<file path="config.mk">
export PLATFORM = ihp-sg13g2
export DESIGN_NAME = hazard_control_unit
export DESIGN_NICKNAME = d
export VERILOG_FILES = /design/src/rtl/hazard_control_unit.sv
export SDC_FILE = /design/constraint.sdc
export NUM_CORES = 1
export LEC_CHECK = 0
export ABC_CLOCK_PERIOD_IN_PS = 1600
export BUFFER_PORTS_ARGS = -buffer_cell sg13g2_buf_2
export CORE_ASPECT_RATIO = 0.8
export CORE_MARGIN = 24
export CORE_UTILIZATION = 30
export DETAILED_ROUTE_END_ITERATION = 12
export GPL_TIMING_DRIVEN = 1
export PLACE_DENSITY = 0.58
export SYNTH_ARGS = -nofsm -noshare
export SYNTH_HDL_FRONTEND = slang
export SYNTH_SLANG_ARGS = --single-unit
export TNS_END_PERCENT = 5
</file>
<file path="constraint.sdc">
create_clock -name clk -period 1.6 [get_ports clk]
set_clock_uncertainty 0.05 [all_clocks]
set_input_delay 0.32 -clock clk [delete_from_list [all_inputs] [get_ports clk]]
set_output_delay 0.32 -clock clk [all_outputs]
set_load 0.005 [all_outputs]
</file>
<file path="src/rtl/hazard_control_unit.sv">
// Pipeline sequencer for the 5-stage rv32i core: freezes on memory waits, inserts load-use
// bubbles, flushes on EX redirects, buffers one fetched instruction and counts stall cycles.
module hazard_control_unit #(
  parameter int CNT_W = 32
) (
  input  logic             clk,
  input  logic             rst,
  input  logic             imem_resp,
  input  logic [31:0]      imem_rdata,
  input  logic             dmem_req,
  input  logic             dmem_resp,
  input  logic [4:0]       id_src1,
  input  logic [4:0]       id_src2,
  input  logic             id_uses_src1,
  input  logic             id_uses_src2,
  input  logic [4:0]       ex_dest,
  input  logic             ex_dmem_read,
  input  logic             ex_redirect,
  output logic             imem_read,
  output logic [31:0]      if_instr,
  output logic             load_pc,
  output logic             load_if_id,
  output logic             load_id_ex,
  output logic             load_ex_mem,
  output logic             load_mem_wb,
  output logic             flush_if_id,
  output logic             bubble_id_ex,
  output logic [CNT_W-1:0] stall_cycles
);

  logic             hold_valid_q, hold_valid_d;
  logic [31:0]      hold_instr_q, hold_instr_d;
  logic [CNT_W-1:0] stall_cnt_q, stall_cnt_d;

  logic fetch_ok, istall, dstall, freeze;
  logic src1_hit, src2_hit, lu_hazard;

  assign fetch_ok  = hold_valid_q | imem_resp;
  assign istall    = ~fetch_ok;
  assign dstall    = dmem_req & ~dmem_resp;
  assign freeze    = istall | dstall;
  assign src1_hit  = id_uses_src1 & (id_src1 == ex_dest);
  assign src2_hit  = id_uses_src2 & (id_src2 == ex_dest);
  assign lu_hazard = ex_dmem_read & (ex_dest != 5'd0) & (src1_hit | src2_hit);

  assign if_instr     = rst ? 32'd0 : (hold_valid_q ? hold_instr_q : imem_rdata);
  assign imem_read    = ~rst & ~hold_valid_q;
  assign stall_cycles = stall_cnt_q;

  always_comb begin
    load_pc      = 1'b0;
    load_if_id   = 1'b0;
    load_id_ex   = 1'b0;
    load_ex_mem  = 1'b0;
    load_mem_wb  = 1'b0;
    flush_if_id  = 1'b0;
    bubble_id_ex = 1'b0;
    if (!rst && !freeze) begin
      load_id_ex  = 1'b1;
      load_ex_mem = 1'b1;
      load_mem_wb = 1'b1;
      if (ex_redirect) begin
        load_pc      = 1'b1;
        load_if_id   = 1'b1;
        flush_if_id  = 1'b1;
        bubble_id_ex = 1'b1;
      end else if (lu_hazard) begin
        bubble_id_ex = 1'b1;
      end else begin
        load_pc    = 1'b1;
        load_if_id = 1'b1;
      end
    end
  end

  always_comb begin
    hold_valid_d = hold_valid_q;
    hold_instr_d = hold_instr_q;
    stall_cnt_d  = stall_cnt_q;
    if (freeze) begin
      // Keep an instruction that arrived while the data side was still waiting.
      if (!istall && dstall && imem_resp && !hold_valid_q) begin
        hold_valid_d = 1'b1;
        hold_instr_d = imem_rdata;
      end
    end else if (ex_redirect || !lu_hazard) begin
      hold_valid_d = 1'b0;
    end
    if (!load_pc && (stall_cnt_q != {CNT_W{1'b1}})) begin
      stall_cnt_d = stall_cnt_q + {{(CNT_W-1){1'b0}}, 1'b1};
    end
  end

  always_ff @(posedge clk) begin
    if (rst) begin
      hold_valid_q <= 1'b0;
      hold_instr_q <= 32'd0;
      stall_cnt_q  <= '0;
    end else begin
      hold_valid_q <= hold_valid_d;
      hold_instr_q <= hold_instr_d;
      stall_cnt_q  <= stall_cnt_d;
    end
  end

endmodule

</file>
---- Yosys cells after proc, flatten, opt, wreduce, memory -nomap -nowiden ----
Index checks and enable logic that the tools add are counted.
storage, ports and cells
  logic and storage cells ................. 50
  register bits ........................... 65
cells by class
  bitwise gates (word level) .............. 13
  multiplexer cells ....................... 14
  equal/unequal tests ..................... 4
  add/sub/neg operators ................... 1
  reductions and logical operators ........ 15
operator list
  kind                                                             count
  32-bit two-way mux                                               2
  32-bit by 1-bit adder with 32-bit output, second input constant  1
  32-bit != test, second input constant                            1
  1-bit two-way mux                                                12
  5-bit == test                                                    2
  1-bit AND                                                        6
  1-bit logical AND                                                5
  1-bit zero test                                                  5
  5-bit nonzero test                                               1
  1-bit inverter                                                   4
  2-bit AND reduction                                              2
  1-bit bitwise OR                                                 3
  2-bit by 1-bit != test with 1-bit output, second input constant  1
  2-bit nonzero test                                               1
  1-bit logical OR                                                 1

---- Depth between registers and ports, before layout ----
Gate-level depths: netlist of run 1.
  depth after elaboration ................. 9
  mapped depth ............................ 11
  depth with buffers taken out ............ 7

---- Least setup slack after synthesis of run 1 ----
No wires, ideal clock.
  kind .................................... input to register
  start ................................... input port ex_dest[4]
  end ..................................... register stall_cnt_q[26], in the netlist stall_cycles[26]
  cell stages on the path ................. 7
  setup slack ............................. 46 ps
  setup time .............................. 122 ps
  buffers on the path ..................... 1
  arrival ................................. 1,382 ps
  cell sequence ........................... xor2_1 nor4_1 a221oi_1 buf_4 nor4_2 and4_1 mux2_1
between the ends
  cells in the longest elaborated chain, start to end .. 9
  elaborated cells between the ends (all ways) .. 13
RTL lines
  item                                     line    source
  from (decl)                              16      input logic [4:0] ex_dest,
  5-bit == test, on equally long branches  42, 43
  1-bit AND, on equally long branches      42, 43
  1-bit bitwise OR                         44      assign lu_hazard = ex_dmem_read & (ex_dest != 5'd0) & (src1_hit | src2_hit);
  1-bit AND (*)                            44
  1-bit two-way mux (*)                    67      end else if (lu_hazard) begin
  1-bit two-way mux (*)                    62      if (ex_redirect) begin
  1-bit two-way mux (*)                    58      if (!rst && !freeze) begin
  1-bit zero test (*)                      89      if (!load_pc && (stall_cnt_q != {CNT_W{1'b1}})) begin
  1-bit logical AND (*)                    89
  to (signal assigned)                     102     stall_cnt_q <= stall_cnt_d;
  to (decl)                                33      logic [CNT_W-1:0] stall_cnt_q, stall_cnt_d;
Mark *: on every way between the ends. The rest lies on a longest branch, timed or not.
A chain may end at the register's enable or synchronous reset.

---- Worst setup path in the final report of run 1 ----
  start ................................... input port id_src2[4]
  end ..................................... register stall_cnt_q[2], in the netlist stall_cycles[2]
between the ends
  cells in the longest elaborated chain, start to end .. 9
RTL lines
  item               line  source
  from (decl)        13    input logic [4:0] id_src2,
  5-bit == test      43    assign src2_hit = id_uses_src2 & (id_src2 == ex_dest);
  1-bit AND          43
  1-bit bitwise OR   44
  1-bit AND          44
  1-bit two-way mux  67
  1-bit two-way mux  62
  1-bit two-way mux  58
  1-bit zero test    89
  1-bit logical AND  89
No other way between the ends.

==> flow_summary_export.csv, run 1 <==
group,metric,value,unit
critical_path,reg2reg_depth,9,
route,drt-initial-drc-count,135,
pwr,ir_drop,7.17,mV
placed_design,dp_hpwl,14.6,mm
sta,final-setup-viol-count,0,
route,postRouteWirelength,18.0,mm
synthesis,synth_cell_types,34,
floorplan,fp-row-count,35,
floorplan,core-area,22900,um2
placed_design,dp.cells,734,
route,drt-pass1-iter-count,4,
worst_hold_path,min_path_cells,3,
final_layout,design_area,10300,um2
sta,worst_pin_slew,0.209,ns
synthesis,ys.flop_type,"dfrbpq_1",
sta,slew_headroom,0.917,
route,wl_per_cell,23.4,um
clock_network,insertion_delay,0.29,ns
worst_hold_path,hold_path.class,"in2reg",
pwr,power,4.80,mW
placed_design,gp_congestion,0.576,
critical_path,timing_worst_setup_path_type,"in2reg",
pwr,cellPowerDensity,467,nW/um2
synthesis,synthCells,496,
floorplan,taps,0,
synthesis,yosys.cell_count.top_type,"nand2_1",
synthesis,synth_area,7170,um2
run_status,status,"finished, violations left",
global_route,grt_start_max_net_pins,17,
sta,fmax,0.644,GHz
floorplan,ios,128,
sta,worst_slack,0.0467,ns
placed_design,place_area,9160,um2
route,drc,0,
sta,drv_fanout,1,
global_route,grt_pass1_wl,27.9,mm
synthesis,synth_seq_cells,65,
final_layout,finish.utilization,0.449,
pwr,leakagePower,839,nW
critical_path,critPathLaunchType,"input pin",
sta,final.min_clock_period,1.55,ns
run,maxCapViolCount,0,
clock_network,numCtsBuffers,17,
sta,final.period_utilization,0.971,
floorplan,start_util,0.314,
placed_design,numPortBuffers,127,
synthesis,netlist_top_cells_count,"108 x nand2_1, 80 x a21oi_1, 65 x dfrbpq_1",
critical_path,arrival,1.67,ns
clock_network,cts_max_level,4,
clock_network,clkTransAtPathRegs,0.03,ns
floorplan,die_h,186,um
global_route,track_usage,0.0597,
sta,setup_tns,0,ns
final_layout,layout-drive-gt1-share,0.240,
final_layout,synthToLayoutAreaGrowth,43.2,%
synthesis,ys_warn_count,1,
synthesis,synth_top_area_share,0.444,
final_layout,antenna_cells,0,
floorplan,die_x,221,um
synthesis,yosys.area.top_type,"dfrbpq_1",
synthesis,seq_area_frac_synth,0.444,
final_layout,finalNonFillerCells,770,
critical_path,end_kind,"flop",
clock_network,root_buffer,"buf_8",
sta,holdWs,0.154,ns
synthesis,syn_avg_cell_area,14.5,um2
run_status,violations,"fanout limit",
global_route,first_global_vias,4219,
clock_network,cts_tree,"done",
route,vias_per_cell,5.14,
sta,final_max_slew_viol_count,0,
route,postRouteAntennaNets,0,
floorplan,die_area,41100,um2
critical_path,critPathRequiredTime,1.71,ns
clock_network,clock_sinks,65,
global_route,overflow,0,
clock_network,clk_path_buf_depth,2,
global_route,antenna_found_initial,0,
sta,hold_violations,0,
route,via_count,3958,
sta,rsz0062_at_grt,"true",
placed_design,pre_cts_ws,-0.210,ns
critical_path,crit_fanout,6,
final_layout,finish.net_count,813,
synthesis,synth_area_leaders,"dfrbpq_1 44%, nand2_1 11%, a21oi_1 10%, nand2b_1 4.0%, buf_1 3.6%",
-- area by class of cell --
| type | count | area, um2 |
|---|---|---|
| Timing Repair Buffer | 221 | 2090 |
| Inverter | 15 | 88.9 |
| Fill cell | 1451 | 12600 |
| Sequential cell | 65 | 3190 |
| Tie cell | 65 | 472 |
| Multi-Input combinational cell | 372 | 3590 |
| Clock inverter | 15 | 81.6 |
| Clock buffer | 17 | 749 |
-- critical path, cell delays in order --
cell and delay, ns:
buf_8 0.06, xor2_1 0.11, nor4_2 0.20, a221oi_1 0.14, buf_4 0.11, buf_1 0.12, buf_1 0.10, nor3_2 0.12
buf_8 0.12, buf_8 0.07, nand4_1 0.11, a21oi_1 0.09
-- where the power goes --
part | internal, mW | total [mW] | switching (mW)
Clock | 1.52 | 2.17 | 0.645
Combinational | 0.180 | 0.374 | 0.195
Sequential | 2.24 | 2.25 | 0.0109
Total | 3.95 | 4.80 | 0.850
-- cells in the final DEF (no fill, tap or decap), types with 2 or more instances in the layout --
master and n:
a21oi_1 80, a221oi_1 2, and2_1 7, and4_1 8
and4_2 2, buf_1 69, buf_16 18, buf_2 134
buf_4 10, buf_8 7, dfrbpq_1 64, inv_1 28
mux2_1 14, nand2_1 108, nand2b_1 32, nand3_1 9
nand3b_1 6, nand4_1 8, nor2_1 22, nor2_2 3
nor2b_1 14, nor3_1 4, nor4_1 2, nor4_2 5
o21ai_1 14, or3_1 7, or4_1 4, tiehi 65
xnor2_1 6, xor2_1 8
-- timing repair --
item,4_1_cts,5_1_grt
gates resized for setup,8,28
setup buffers,3,1
endpoints found under the setup margin,15,36
pin swaps,2,13
hold buffers,0,0
-- layer usage --
metal,routed length [um],part of all wire,global-route usage
Metal2,9910,0.55,0.149
Metal3,8000,0.44,0.0962
Metal4,135,0.0075,0
Metal5,3,0.00017,0
-- kinds of logic after synthesis --
family,share of synthesized area
xor+xnor,0.0283
compound gates,0.128
simple gates,0.301
buf+inv,0.0615
mux,0.0354
other cells,0.00101
flops,0.444
-- final timing paths --
check	from	end	slack, ns
setup / recovery	id_src2[4]	stall_cycles[2]$_SDFFE_PP0P_	0.05
hold reg to reg	hold_instr_q[8]$_SDFFE_PP0P_	hold_instr_q[8]$_SDFFE_PP0P_	0.24
setup reg to reg	stall_cycles[3]$_SDFFE_PP0P_	stall_cycles[0]$_SDFFE_PP0P_	0.11
hold / removal	imem_rdata[9]	hold_instr_q[9]$_SDFFE_PP0P_	0.15
-- sequential cells by signal (all words and copies together) (netlist names) --
signal,flops
hold_valid_q,1
hold_instr_q,32
stall_cycles,32
No activity file was read; power rests on OpenSTA's default activity.
==> run 2: changes to the inputs <==
--- a/config.mk
+++ b/config.mk
@@ -5,6 +5,7 @@
 export SDC_FILE = /design/constraint.sdc
 export NUM_CORES = 1
 export LEC_CHECK = 0
+export ABC_AREA = 1
 export ABC_CLOCK_PERIOD_IN_PS = 1600
 export BUFFER_PORTS_ARGS = -buffer_cell sg13g2_buf_2
 export CORE_ASPECT_RATIO = 0.8
==> flow_summary_export.csv, run 2 <==
group,metric,value,unit
run_status,status,"finished, violations left",
run_status,violations,"fanout limit, setup timing",
final_layout,synthToLayoutAreaGrowth,47.1,%
critical_path,timing_worst_setup_path_type,"reg2reg",
floorplan,start_util,0.313,
synthesis,synth_area,7130,um2
pwr,leakagePower,830,nW
placed_design,dp.cells,784,
sta,worst_slack,-0.703,ns
pwr,internal_power,3.94,mW
floorplan,fp-row-count,35,
clock_network,cts_max_level,4,
final_layout,design_area,10500,um2
synthesis,ys.flop_type,"dfrbpq_1",
sta,final_max_slew_viol_count,0,
pwr,seqPwrFrac,0.480,
floorplan,taps,0,
sta,worst_pin_slew,0.215,ns
sta,setup_tns,-21.27,ns
global_route,first_global_vias,4412,
pwr,switching_share,0.172,
clock_network,cts_hold_buffers,0,
pwr,ir_drop,23.3,mV
clock_network,insertion_delay,0.30,ns
critical_path,critPathRequiredTime,1.71,ns
final_layout,layout_common_cells,"141 x buf_2, 97 x buf_1, 91 x inv_1, 81 x nor2_1, 65 x tiehi",
route,drt-pass1-iter-count,4,
clock_network,clk_path_buf_depth,2,
floorplan,die_area,41000,um2
route,drc,0,
sta,drv_fanout,1,
sta,rsz0062_at_grt,"true",
synthesis,ys_warn_count,1,
synthesis,synth_comb_area_leader,"simple AND/OR/NAND/NOR gates",
route,via_count,4131,
critical_path,critPathLaunchType,"flop",
global_route,antenna_found_initial,0,
run,maxCapViolCount,0,
synthesis,synth_compound_gate_area_share,0.123,
sta,fmax,0.434,GHz
sta,final.period_utilization,1.44,
global_route,track_usage,0.0601,
clock_network,clock_sinks,65,
global_route,grt_pass1_wl,28.1,mm
critical_path,crit_fanout,7,
route,drt-initial-drc-count,155,
clock_network,cts_tree,"done",
final_layout,finalNonFillerCells,827,
pwr,power.share.clock,0.449,
synthesis,synth_cell_types,26,
synthesis,synth_top_area_share,0.447,
final_layout,final_common_cell,"buf_2",
synthesis,synth_xor_area_frac,0.0285,
placed_design,dp_hpwl,15.0,mm
final_layout,antenna_cells,0,
sta,final.min_clock_period,2.30,ns
floorplan,ios,128,
pwr,p_switching,0.820,mW
clock_network,clkTransAtPathRegs,0.03,ns
synthesis,synth_simple_gate_area_frac,0.297,
synthesis,synth_seq_cells,65,
route,wl_per_cell,22.1,um
synthesis,synthCells,515,
floorplan,core-area,22800,um2
synthesis,yosys.area.top_type,"dfrbpq_1",
placed_design,numPortBuffers,127,
floorplan,die_h,186,um
pwr,cellPowerDensity,454,nW/um2
global_route,grt_start_max_net_pins,17,
final_layout,finish.net_count,870,
sta,hold_violations,0,
critical_path,end_kind,"flop",
synthesis,synth_area_leaders,"dfrbpq_1 45%, nor2_1 8.2%, a221oi_1 6.9%, inv_1 6.0%, nor3_1 5.6%",
route,vias_per_cell,5.00,
synthesis,syn_avg_cell_area,13.8,um2
synthesis,netlist_top_cells_count,"81 x nor2_1, 79 x inv_1, 65 x dfrbpq_1",
sta,holdWs,0.210,ns
sta,slew_headroom,0.914,
placed_design,place_area,9430,um2
worst_hold_path,hold_path.class,"in2reg",
pwr,pwr-share-comb,0.071,
synthesis,seq_area_frac_synth,0.447,
final_layout,layout-drive-gt1-share,0.282,
placed_design,gp_congestion,0.567,
clock_network,numCtsBuffers,17,
floorplan,die_x,220,um
final_layout,fillers,1405,
global_route,overflow,0,
synthesis,synth.mux.area_fraction,0,
critical_path,arrival,2.41,ns
sta,final-setup-viol-count,34,
route,postRouteWirelength,18.3,mm
route,postRouteAntennaNets,0,
clock_network,root_buffer,"buf_8",
synthesis,yosys.cell_count.top_type,"nor2_1",
-- run 2: changes by cell type after synthesis, moves of 7 or more --
cell      delta
a221oi_1    +32
a21oi_1     -60
and4_1       -8
nand2_2     +12
mux2_1      -14
a21oi_2      +8
nand3_1     +21
inv_1       +64
nor2_1      +56
o21ai_1      -7
or3_1        -8
nor3_1      +40
nand2b_1    -30
nand2_1     -61
-- run 2: critical path, stage by stage (launching register included) --
cell	delay, ns
dfrbpq_2	0.19
nand3_1	0.11
nor3_2	0.10
nand4_1	0.19
nor3_2	0.14
nand4_1	0.14
nor3_2	0.12
nand4_1	0.16
nor3_2	0.12
nand4_1	0.17
nor3_2	0.12
nand4_1	0.15
buf_4	0.14
buf_2	0.09
nand2_1	0.05
nand2_1	0.06
a21oi_1	0.07
-- run 2: worst paths after layout --
path,slack (ns),startpoint,end,depth (start not counted)
worst min register to register,0.24,hold_instr_q[30]$_SDFFE_PP0P_,hold_instr_q[30]$_SDFFE_PP0P_,2
worst max register to register,-0.70,stall_cycles[2]$_SDFFE_PP0P_,stall_cycles[22]$_SDFFE_PP0P_,16
worst min-delay path,0.21,imem_rdata[30],hold_instr_q[30]$_SDFFE_PP0P_,3
worst max-delay path,-0.70,stall_cycles[2]$_SDFFE_PP0P_,stall_cycles[22]$_SDFFE_PP0P_,16
-- run 2: per-stage QoR --
| step | setup WS (ns) | total power [mW] | util |
|---|---|---|---|
| finish | -0.703 | 4.76 | 0.460 |
| CTS | -0.659 | 4.81 | 0.454 |
| global placement | -0.612 | 2.63 | 0.413 |
| floorplan | -0.718 | 2.46 | - |
| detailed placement | -0.698 | 2.64 | 0.413 |
| global route | -0.910 | 4.94 | 0.460 |
-- run 2: layout make-up --
type / instances / area (um2) / area share
multi-input combinational: 333 / 3310 / 0.316
sequential: 65 / 3190 / 0.304
timing repair buffer: 253 / 2250 / 0.214
clock buffer: 17 / 749 / 0.0715
tie: 65 / 472 / 0.0450
inverter: 79 / 435 / 0.0415
clock inverter: 15 / 81.6 / 0.00779
-- run 2: logic make-up (layout without fill, tap and decap cells) --
| logic type | Yosys count | count (layout) |
|---|---|---|
| simple gates | 248 | 248 |
| xor+xnor | 14 | 14 |
| buf+inv | 116 | 364 |
| compound gates | 71 | 71 |
| other cells | 1 | 65 |
| flops | 65 | 65 |
-- run 2: power by group through the flow --
stage | combinational (mW) | clock (mW) | sequential, mW
global placement | 0.329 | 0 | 2.30
finish | 0.339 | 2.14 | 2.28
floorplan | 0.159 | 0 | 2.30
CTS | 0.337 | 2.19 | 2.28
detailed placement | 0.335 | 0 | 2.30
global route | 0.383 | 2.27 | 2.29
-- run 2: routing by layer --
layer	GRT usage	wire length [um]	up-vias
Metal4	0	342	2
Metal3	0.100	8340	51
Metal2	0.146	9590	1775
Metal1	-	-	2303
Metal5	0	8	-
-- run 2: what timing repair did --
item	CTS	global route
gates resized for setup	13	27
setup endpoints to repair	54	54
setup buffers	8	3
pin swaps	4	7
